File: config.mk
export PLATFORM = asap7
export DESIGN_NAME = fifo_wr_arbiter
export DESIGN_NICKNAME = d
export VERILOG_FILES = /design/src/rtl/fifo_wr_arbiter.sv
export SDC_FILE = /design/constraint.sdc
export NUM_CORES = 1
export LEC_CHECK = 0
export ABC_AREA = 1
export CAP_MARGIN = 10
export CORE_MARGIN = 1.2
export CORE_UTILIZATION = 48
export CORNER = TC
export CTS_BUF_LIST = BUFx8_ASAP7_75t_R
export DETAILED_ROUTE_END_ITERATION = 8
export DONT_BUFFER_PORTS = 1
export PLACE_DENSITY = 0.65
export SETUP_SLACK_MARGIN = 10.0
export SKIP_CTS_REPAIR_TIMING = 1
export SLEW_MARGIN = 10
export SYNTH_ARGS = -nofsm -noshare
export SYNTH_HDL_FRONTEND = slang
export SYNTH_SLANG_ARGS = --single-unit
File: constraint.sdc
# times in ps, capacitances in fF
create_clock -name clk -period 620 [get_ports clk]
set_input_delay 186 -clock clk [delete_from_list [all_inputs] [get_ports clk]]
set_output_delay 186 -clock clk [all_outputs]
set_load 2 [all_outputs]
File: src/rtl/fifo_wr_arbiter.sv
`default_nettype none
// ============================================================================
// Module   : fifo_wr_arbiter
// Purpose  : Round-robin, grant-locked burst arbiter that shares the byte
//            write port of the 8-in/16-out packing FIFO between two producers.
//            Bursts are even-length, so a packed 16-bit word never mixes
//            bytes from both sources.
// Revision : 1.0 - initial release
// ============================================================================
module fifo_wr_arbiter #(
    parameter int DATA_W    = 8,
    parameter int BURST_LEN = 2,
    parameter int CNT_W     = 4
) (
    input  logic              clk,
    input  logic              rst,
    input  logic              src0_valid,
    input  logic [DATA_W-1:0] src0_data,
    output logic              src0_enable,
    input  logic              src1_valid,
    input  logic [DATA_W-1:0] src1_data,
    output logic              src1_enable,
    output logic              fifo_valid,
    output logic [DATA_W-1:0] fifo_data,
    input  logic              fifo_enable,
    output logic [1:0]        grant,
    output logic              busy,
    output logic              burst_done
);

    localparam logic [0:0]       c_IDLE      = 1'b0;
    localparam logic [0:0]       c_BURST     = 1'b1;
    localparam logic [CNT_W-1:0] c_LAST_BEAT = CNT_W'(BURST_LEN - 1);
    localparam logic [CNT_W-1:0] c_ONE       = CNT_W'(1);

    logic [0:0]       r_state;
    logic             r_owner;
    logic             r_last_owner;
    logic [CNT_W-1:0] r_beat;
    logic             r_burst_done;

    logic [0:0]       w_state_nxt;
    logic             w_owner_nxt;
    logic             w_last_owner_nxt;
    logic [CNT_W-1:0] w_beat_nxt;
    logic             w_burst_done_nxt;

    logic             w_owner_valid;
    logic             w_beat_evt;

    // Owner's request and the write event shared with the FIFO.
    assign w_owner_valid = r_owner ? src1_valid : src0_valid;
    assign w_beat_evt    = (r_state == c_BURST) && w_owner_valid && fifo_enable;

    // State register: async reset abandons any burst in flight.
    always_ff @(posedge clk or posedge rst) begin
        if (rst) begin
            r_state      <= c_IDLE;
            r_owner      <= 1'b0;
            r_last_owner <= 1'b1;   // src0 wins the first tie
            r_beat       <= '0;
            r_burst_done <= 1'b0;
        end else begin
            r_state      <= w_state_nxt;
            r_owner      <= w_owner_nxt;
            r_last_owner <= w_last_owner_nxt;
            r_beat       <= w_beat_nxt;
            r_burst_done <= w_burst_done_nxt;
        end
    end

    // Next state: arbitrate in IDLE, count beats in BURST, no preemption.
    always_comb begin
        w_state_nxt      = r_state;
        w_owner_nxt      = r_owner;
        w_last_owner_nxt = r_last_owner;
        w_beat_nxt       = r_beat;
        w_burst_done_nxt = 1'b0;
        case (r_state)
            c_IDLE: begin
                if (src0_valid && src1_valid) begin
                    w_state_nxt = c_BURST;
                    w_owner_nxt = ~r_last_owner;
                    w_beat_nxt  = '0;
                end else if (src0_valid) begin
                    w_state_nxt = c_BURST;
                    w_owner_nxt = 1'b0;
                    w_beat_nxt  = '0;
                end else if (src1_valid) begin
                    w_state_nxt = c_BURST;
                    w_owner_nxt = 1'b1;
                    w_beat_nxt  = '0;
                end
            end
            c_BURST: begin
                if (w_beat_evt) begin
                    if (r_beat == c_LAST_BEAT) begin
                        w_state_nxt      = c_IDLE;
                        w_last_owner_nxt = r_owner;
                        w_beat_nxt       = '0;
                        w_burst_done_nxt = 1'b1;
                    end else begin
                        w_beat_nxt = r_beat + c_ONE;
                    end
                end
            end
            default: begin
                w_state_nxt = c_IDLE;
            end
        endcase
    end

    // Outputs: steer the owner's byte to the FIFO; enables follow fifo_enable
    // only, never the sources' valids, so no combinational loop can form.
    always_comb begin
        fifo_valid  = 1'b0;
        fifo_data   = '0;
        src0_enable = 1'b0;
        src1_enable = 1'b0;
        grant       = 2'b00;
        busy        = 1'b0;
        if (r_state == c_BURST) begin
            busy       = 1'b1;
            fifo_valid = w_owner_valid;
            if (r_owner) begin
                fifo_data   = src1_data;
                src1_enable = fifo_enable;
                grant       = 2'b10;
            end else begin
                fifo_data   = src0_data;
                src0_enable = fifo_enable;
                grant       = 2'b01;
            end
        end
    end

    assign burst_done = r_burst_done;

endmodule
`default_nettype wire
==> results.md, run 1 <==
* WS Path Type: reg -> out
* Vias in the first global route at 624
* Sequential share of the synthesized area at 0.333
* Crit path cell chain: NOR2x1 -> AO22x1
* Max cap viols at 0
* Die X at 6.76 um
* Worst slew pin tran at 79.6 ps
* Core ar. at 17.3 sq um
* Final Core Density at 0.613
* Placed Instances at 102
* Post-synth top area share at 0.333
* Design area at 10.6 sq um
* TritonCTS Buffers at 3
* Critical R2R Launch: r_owner
* Final Hold Fails at 0
* Cell variety after synth at 22
* Final #Nets at slightly below 100
* Crit path max-delay family: flip-flops
* Largest net degree at the start of global routing at 12
* Min-delay src: r_beat[2]
* DR WL/cell at 1.58 um
* Row cnt at 15
* Hold path depth at 1
* Routed Antenna Nets at 0
* Hold Crit Class: reg -> reg
* Via-per-instance ratio at between 5 and 6
* Pre-Repair DR Iteration Count at 2
* Hold WS at between 60 and 70 ps
* Status: finished, final reports clean
* CTS tree: done
* Die Span Y at 6.76 um
* Worst-skew pair later-pin latency at between 40 and 50 ps
* Switch share at 0.457
* R2R cell count at 5
* Setup crit end kind: output pin
* Power consumption at 0.110 mW
* P_sw at 0.0502 mW
* Clock share of power at 0.199
* Top cell type by total area after synthesis: DFFASRHQNx1
* Synth warn at 1
* Global-route wire length before repair at 266 um
* Power Internal at 0.0596 mW
* Root buffer cell: BUFx8
* Buf/Inv on CP at 0
* CP arrival at 232 ps
* Final min period at 418 ps
* WP depth at 2
* Synthesized cell area at 9.11 sq um
* Final Max Slew Viols at 0
* I/O pins at 36
* M3 Wirelength at ~67 um
* H-tree levels at 1
* CP Data Required Time at 434 ps
* M2 Wirelength at roughly 55 um
* Total die area at about 46 sq um
* Final cycle utilization of the critical path at 0.674
* Initial Util at 0.527
* Highest clock rate at approximately 2400 MHz
* Worst-path fanout max at 11
* Gate Count Post-Synth at between 60 and 70
* Synth top area cells: DFFASRHQNx1 (33%), AO22x1 (12%), NAND2x1 (8.6%)
* Ant diodes at 0
* Overall routing resource usage at 0.0492
* Pleak at 6.42 nW
* # setup viols final at 0
* Share of cells above drive strength 1 at 0.200
* Worst vdd ir at 2540 uV
* Max incr delay on CP at 87 ps
* RD Place Congestion at 0.485
* M4 wire len at 19 um
* Combinational Power Share at 0.509
* Drc violations at 0
* Final worst setup slack at about 200 ps
* Dpl hpwl at 142 um
* CP Launch Type: flip-flop
* Worst-path clk slew at 10 ps
* Slowest library cell on the worst path: DFFASRHQNx1
* GRT overflow at 0
* Sequential power share at 0.292
* Setup TNS at 0 ps
* RSZ-0062 raised after global routing: false
* Initial DRC Count at 1
* Rel. slew slack at 0.751
* Place WS at 212 ps
* Routed via count at 608
* Routed wire length at 166 um
* Clock sinks at 8
* Post-DP Area at 10.1 sq um
* Avg Inst Size Synth at 0.134 sq um
* Crit path from: r_owner
* Top routing layer in use: M5
* Port Buffer Count at 0
* Fin cells at between 100 and 150
* Pwr dens at around 10000 nW/um^2
* Clk_skew at 0.633 ps
* Area Growth Syn to Fin at 16.2%
* Register bit total from synthesis at 8
* Clk buf depth at 2
==> power groups by stage <==
stage	combinational (mW)	clock, mW	sequential, mW
after floorplan	0.0575	0	0.0288
after global placement	0.0559	0	0.0323
after detailed placement	0.0564	0	0.0324
after CTS	0.0568	0.0221	0.0322
after global routing	0.0595	0.0229	0.0328
final	0.0560	0.0218	0.0321
==> cell families (layout without fill, tap and decap cells) <==
logic type,count (synthesis),after routing,synth area share
AO/OA/AOI/OAI,18,18,0.237
XOR/XNOR,3,3,0.0528
buffers and inverters,14,14,0.0864
flip-flops,8,8,0.333
other,1,8,0.00480
AND/OR/NAND/NOR,24,24,0.286
==> sequential cells by signal, summed over array words and instances, names as in the netlist <==
register	cells
r_owner	1
r_last_owner	1
r_state	1
burst_done	1
r_beat	4
==> final timing paths <==
| check | slack [ps] | to |
|---|---|---|
| setup / recovery | 202 | fifo_data[0] |
| hold / removal | 62 | r_beat[2] |
| setup reg to reg | 373 | r_beat[1] |
| hold reg to reg | 62 | r_beat[2] |
| max in group asynchronous | 441 | r_last_owner |
| min in group asynchronous | 142 | burst_done |
==> layer usage <==
layer	vias up	global-route usage
M7	-	0
M4	27	0.0250
M2	306	0.0908
M3	48	0.0815
M1	227	-
M6	0	0
M5	0	0.0504
==> layout by cell type, fill, tap and decap left out <==
cell and n:
AND2x2 1, AND3x1 2, AO21x1 2, AO22x1 8
AOI21x1 2, BUFx8 3, DFFASRHQNx1 8, INVx1 9
INVx2 1, INVx5 1, NAND2x1 9, NAND2x2 3
NAND3x1 2, NOR2x1 4, NOR2x2 2, NOR3x1 1
OA211x2 1, OAI21x1 5, TIEHIx1 8, XNOR2x2 1
XOR2x2 2
==> cell type report <==
type / count / area (sq um)
tie: 8 / 0.350
tap: 30 / 0.875
sequential: 8 / 3.03
clock buffer: 3 / 0.525
fill: 103 / 6.69
multi-input combinational: 45 / 5.25
inverter: 11 / 0.554
==> cells in the mapped netlist (all sizes together) <==
master	count
AND2	1
DFFASRHQN	8
AO22	8
XNOR2	1
NOR2	6
AO21	2
NAND3	2
AND3	2
NOR3	1
OA211	1
NAND2	12
INV	11
OAI21	5
XOR2	2
BUF	3
TIEHI	1
AOI21	2
Note: power is estimated with default switching activity, not from simulation.
==> inputs of run 2 (changes only) <==
- PLACE_DENSITY: 0.65 -> 0.68
- clock period: 620 -> 360 ps (I/O delays scaled with it)
==> run 2 against run 1 <==
Compared with the run above: final cell count stayed put; routed wire length is 1.2% lower; die area stayed put; hold slack worse by 0.25 ps; clock power is 72% higher; non-clock buffer count stayed put.
==> results.md, run 2 (same netlist as run 1, synthesis figures left out) <==
* Largest net degree at the start of global routing at 12 (unchanged)
* Place WS at 66.7 ps (-145 ps)
* Worst-skew pair later-pin latency at 42 ps (about the same)
* M3 Wirelength at 59 um (-12%)
* Final #Nets at 98 (unchanged)
* WS Path Type: reg -> out
* Pre-Repair DR Iteration Count at 1 (-1)
* CP Data Required Time at 252 ps (-182 ps)
* Dpl hpwl at 140 um (-1.1%)
* GRT overflow at 0 (unchanged)
* CP Launch Type: flip-flop
* Clk_skew at 0.974 ps (+0.340 ps)
* Final min period at 337 ps
* Placed Instances at 102 (unchanged)
* Final worst setup slack at 23.1 ps (-179 ps)
* Vias in the first global route at 601 (-3.7%)
* Overall routing resource usage at 0.0471 (-0.00217)
* Largest register FFs at 4 (unchanged)
* Routed Antenna Nets at 0 (unchanged)
* Hold path depth at 1 (unchanged)
* M2 Wirelength at 52 um (-5.5%)
* Ant diodes at 0 (unchanged)
* Critical R2R Launch: r_owner
* Worst slew pin tran at 78.1 ps (-1.50 ps)
* Status: finished, final reports clean
* Final Hold Fails at 0 (unchanged)
* Core ar. at 17.3 sq um (unchanged)
* Via-per-instance ratio at 5.90 (+1.8%)
* Setup crit end kind: output pin
* Row cnt at 15 (unchanged)
* Die X at 6.76 um (unchanged)
* Clock sinks at 8 (unchanged)
* I/O pins at 36 (unchanged)
* Final cycle utilization of the critical path at 0.936
* Final Core Density at 0.613 (unchanged)
* M4 wire len at 24 um (+26%)
* Pwr dens at 17800 nW/um^2 (+72%)
* Initial DRC Count at 0 (-1)
* CTS tree: done
* Drc violations at 0 (unchanged)
* H-tree levels at 1 (unchanged)
* TritonCTS Buffers at 3 (unchanged)
* Max cap viols at 0 (unchanged)
* Initial Util at 0.527 (unchanged)
* Routed via count at 619 (+1.8%)
* Worst-path fanout max at 11 (unchanged)
* Total die area at 45.7 sq um (unchanged)
* Die Span Y at 6.76 um (unchanged)
* # setup viols final at 0 (unchanged)
* DR WL/cell at 1.56 um (-1.2%)
* Setup TNS at 0 ps (unchanged)
* Crit path from: r_owner
* Routed wire length at 164 um (-1.2%)
* Final Max Slew Viols at 0 (unchanged)
* Largest reg by FF count: r_beat
* RSZ-0062 raised after global routing: false
* Power consumption at 0.189 mW (+72%)
* Worst-path clk slew at 10 ps (about the same)
* CP arrival at 229 ps (-3 ps)
* Clk buf depth at 2 (unchanged)
* RD Place Congestion at 0.481 (-0.99%)
* Global-route wire length before repair at 256 um (-3.8%)
* Most frequent cells in the layout: INVx1 (9), NAND2x1 (9), AO22x1 (8), DFFASRHQNx1 (8), TIEHIx1 (8)
* Min-delay src: r_beat[2]
* Area Growth Syn to Fin at 16.2% (unchanged)
* Root buffer cell: BUFx8
* Pleak at 6.42 nW (unchanged)
* Share of cells above drive strength 1 at 0.200 (unchanged)
* Port Buffer Count at 0 (unchanged)
* Highest clock rate at 2970 MHz
* R2R cell count at 5 (unchanged)
* Hold Crit Class: reg -> reg
* Fin cells at 105 (unchanged)
* Rel. slew slack at 0.756 (+0.00468)
* Worst vdd ir at 3580 uV (+41%)
-- run 2: cell counts in the layout (fill, tap and decap cells not counted) --
Identical to the previous run, type by type.
-- run 2: final cells by class --
class	count	area [sq um]
multi-input cells	45	5.25
well taps	30	0.875
flip-flops and latches	8	3.03
inverters	11	0.554
clock buffers	3	0.525
tie cells	8	0.350
fillers	93	6.69
-- run 2: worst paths after layout --
kind | to | slack (ps)
max reg2reg | r_beat[1] | 115
min in group asynchronous | r_beat[3] | 64
max | fifo_data[6] | 23
max in group asynchronous | r_last_owner | 257
min reg2reg | r_beat[2] | 62
min | r_beat[2] | 62
-- run 2: per-layer routing --
| layer | up-vias | global-route usage | part of all wire |
|---|---|---|---|
| M3 | 48 | 0.0742 | 0.36 |
| M4 | 26 | 0.0298 | 0.15 |
| M1 | 227 | - | - |
| M5 | 0 | 0.0484 | 0.16 |
| M7 | - | 0 | 0 |
| M6 | 0 | 0 | 0 |
| M2 | 318 | 0.0857 | 0.32 |
-- run 2: stage by stage --
stage	hold WS (ps)	area, sq um
floorplan	58.8	9.42
finish	61.5	10.6
global route	63.3	10.6
detailed placement	61.9	10.1
CTS	61.8	10.6
global placement	61.5	10.1
-- run 2: where the power goes --
part	total (mW)	switching [mW]	leakage, nW	internal (mW)
clock	0.0376	0.00948	0.716	0.0281
sequential	0.0551	0.0166	1.31	0.0386
combinational	0.0961	0.0601	4.39	0.0360
-- run 2: worst max-delay path: stages (launching register included) --
cell         delay [ps]
DFFASRHQNx1          86
NOR2x1               55
AO22x1               45
==> inputs of run 3 (changes only) <==
- ABC_AREA: 1 -> 0
- PLACE_DENSITY: 0.68 -> 0.65
- clock period: 360 -> 355 ps (I/O delays scaled with it)
==> run 3 against run 2 <==
Compared with the run above: synthesized cell count is 18% higher; combinational power is 6% higher; design area is 4.7% higher; sequential share of layout area is 1.3 points lower; first-iteration DRC count is 5 higher; die area is 1.6% higher; routed wire length is 10% higher; setup slack worse by 5.0 ps; clock power hardly changed; critical path type unchanged; largest cell class unchanged; highest routed layer unchanged.
==> results.md, run 3 <==
* Status: finished, final reports clean
* Clk buf depth at 2 (unchanged)
* I/O pins at 36 (unchanged)
* Setup TNS at 0 ps (unchanged)
* Buf/Inv on CP at 1 (+1)
* WP depth at 4 (+2)
* Die Span Y at 6.81 um (+0.81%)
* Area Growth Syn to Fin at 18.6%
* Final cycle utilization of the critical path at 0.949
* Worst-skew pair later-pin latency at 41 ps (about the same)
* Worst vdd ir at 3560 uV (-0.72%)
* Most frequent CP cell: AND2x2
* Ant diodes at 0 (unchanged)
* Pwr dens at 16200 nW/um^2 (-9.0%)
* Adder-cell share of the synthesized area at 0 (unchanged)
* Dpl hpwl at 153 um (+8.9%)
* Vias in the first global route at 685 (+14%)
* Post-synth top area share at 0.324 (-0.00831)
* R2R cell count at 4 (-1)
* Global-route wire length before repair at 283 um (+11%)
* Port Buffer Count at 0 (unchanged)
* Die X at 6.81 um (+0.81%)
* Core ar. at 17.5 sq um (+1.3%)
* Simple-Gate Fraction of Synth Area at 0.359 (+0.0724)
* Worst slew pin tran at 96.7 ps (+18.5 ps)
* Clock sinks at 8 (unchanged)
* CP Data Required Time at 249 ps (-4 ps)
* Routed wire length at 181 um (+10%)
* Most frequent cells in the layout: AND2x2 (24), INVx1 (9), AO21x1 (9), DFFASRHQNx1 (8), TIEHIx1 (8)
* Most common cell after layout, fill and taps aside: AND2x2
* Top cell type by total area after synthesis: DFFASRHQNx1
* Rel. slew slack at 0.698 (-0.0579)
* Worst-path fanout max at 9 (-2)
* Sequential share of the synthesized area at 0.324 (-0.00831)
* Count leader, synth: AND2x2
* Compound-Gate Fraction of Synth Area at 0.248 (+0.0112)
* P_sw at 0.0704 mW (-18%)
* Synth Flop Type: DFFASRHQNx1
* H-tree levels at 1 (unchanged)
* Share of cells above drive strength 1 at 0.411 (+0.211)
* Final min period at 337 ps
* Max incr delay on CP at 84 ps (-2 ps)
* Initial Util at 0.534 (+0.00671)
* Root buffer cell: BUFx8
* Synth warn at 1 (unchanged)
* Via-per-instance ratio at 5.79 (-1.8%)
* Crit path cell chain: BUFx3 -> AND2x2 -> AO21x1 -> AND2x2
* Routed via count at 695 (+12%)
* Placed Instances at 117 (+15%)
* Hold Crit Class: reg -> reg
* Gate Count Post-Synth at 80 (+18%)
* Worst-path clk slew at 10 ps (about the same)
* Final Hold Fails at 0 (unchanged)
* CP Launch Type: flip-flop
* Pre-Repair DR Iteration Count at 3 (+2)
* Largest net degree at the start of global routing at 15 (+3)
* Crit path max-delay family: flip-flops
* Routed Antenna Nets at 0 (unchanged)
* Overall routing resource usage at 0.0495 (+0.00240)
* Final #Nets at 113 (+15%)
* Pleak at 8.07 nW (+26%)
* TritonCTS Buffers at 3 (unchanged)
* Crit path from: r_owner
* Slowest library cell on the worst path: DFFASRHQNx1
* Largest reg by FF count: r_beat
* Fin cells at 120 (+14%)
* Initial DRC Count at 5 (+5)
* # setup viols final at 0 (unchanged)
* Largest register FFs at 4 (unchanged)
* Register bit total from synthesis at 8 (unchanged)
* Row cnt at 15 (unchanged)
* Setup crit end kind: output pin
* Total die area at 46.4 sq um (+1.6%)
* GRT overflow at 0 (unchanged)
* RD Place Congestion at 0.482 (+0.40%)
* Power Internal at 0.109 mW (+6.5%)
* Commonest cells post-synth: AND2x2 (24), AO21x1 (9), INVx1 (9)
* Async set-or-reset flop fraction in the synthesized netlist at 1.00 (unchanged)
* Cell variety after synth at 20 (-9.1%)
* Clock share of power at 0.208 (+0.009)
* Avg Inst Size Synth at 0.117 sq um (-13%)
* DR WL/cell at 1.51 um (-3.4%)
* Clk_skew at 0.588 ps (-0.386 ps)
* CTS tree: done
* CP arrival at 230 ps (about the same)
* Largest family of logic cells by synthesized area: simple AND/OR/NAND/NOR gates
* Synthesized cell area at 9.35 sq um (+2.6%)
* Highest clock rate at 2970 MHz
* XOR/XNOR Fraction of Synth Area at 0 (-0.0528)
* CP endpoint: fifo_data[4]
* RSZ-0062 raised after global routing: false
* Synth top area cells: DFFASRHQNx1 (32%), AND2x2 (22%), AO21x1 (8.4%)
* Switch share at 0.392 (-0.0644)
* Max cap viols at 0 (unchanged)
* Critical R2R Launch: r_owner
* WS Path Type: reg -> out
* Combinational Power Share at 0.570 (+0.061)
* Sequential power share at 0.222 (-0.070)
* Reg2reg end: r_beat[1]
* Final Max Slew Viols at 0 (unchanged)
* FF-to-FF setup slack at 123 ps (+8 ps)
* Drc violations at 0 (unchanged)
==> run 3: cell count changes after synthesis, moves of 5 or more <==
| cell | previous run | this run |
|---|---|---|
| AO21x1 | 2 | 9 |
| OAI21x1 | 5 | 0 |
| NAND2x1 | 9 | 2 |
| AO22x1 | 8 | 0 |
| AND2x2 | 1 | 24 |
==> run 3: per-layer routing <==
metal | global-route usage | routed length [um] | share of wire | vias to the layer above
M1 | - | - | - | 281
M2 | 0.0999 | 63 | 0.35 | 347
M3 | 0.0867 | 70 | 0.39 | 49
M4 | 0.0209 | 30 | 0.17 | 18
M5 | 0.0382 | 17 | 0.094 | 0
M6 | 0 | 0 | 0 | 0
M7 | 0 | 0 | 0 | -
==> run 3: final cells by class <==
cell class	count	area, sq um
Timing Repair Buffer	2	0.175
Inverter	10	0.452
Tie cell	8	0.350
Sequential cell	8	3.03
Fill cell	109	6.42
Tap cell	30	0.875
Multi-Input combinational cell	59	5.67
Clock buffer	3	0.525
==> run 3: stage by stage <==
stage	setup slack (ps)	area [sq um]	hold slack (ps)	power [mW]	util
finish	18.2	11.1	60.5	0.180	0.633
global placement	62.7	10.6	60.2	0.143	0.603
floorplan	66.3	9.65	58.4	0.134	-
global route	11.0	11.1	62.5	0.188	0.633
detailed placement	61.9	10.6	61.3	0.144	0.603
CTS	18.0	11.1	61.3	0.181	0.633
==> run 3: how the worst min path moves through the flow <==
stage	start	cells past startpoint	endpoint
after detailed placement	r_last_owner	1	r_last_owner
after CTS	r_last_owner	1	r_last_owner
after global placement	r_last_owner	1	r_last_owner
final	r_last_owner	1	r_last_owner
after global routing	rst	1	r_owner
after floorplan	r_last_owner	1	r_last_owner
==> run 3: power groups by stage <==
stage	registers, mW	logic, mW	clock network (mW)
6_report	0.0399	0.102	0.0374
5_1_grt	0.0406	0.108	0.0386
4_1_cts	0.0399	0.104	0.0377
3_5_place_dp	0.0403	0.104	0
3_3_place_gp	0.0401	0.103	0
2_1_floorplan	0.0400	0.0939	0
==> run 3: logic make-up (layout without fill, tap and decap cells) <==
group,Yosys count,count (layout)
flops,8,8
compound gates,22,22
buf+inv,12,15
other cells,1,8
simple gates,37,37
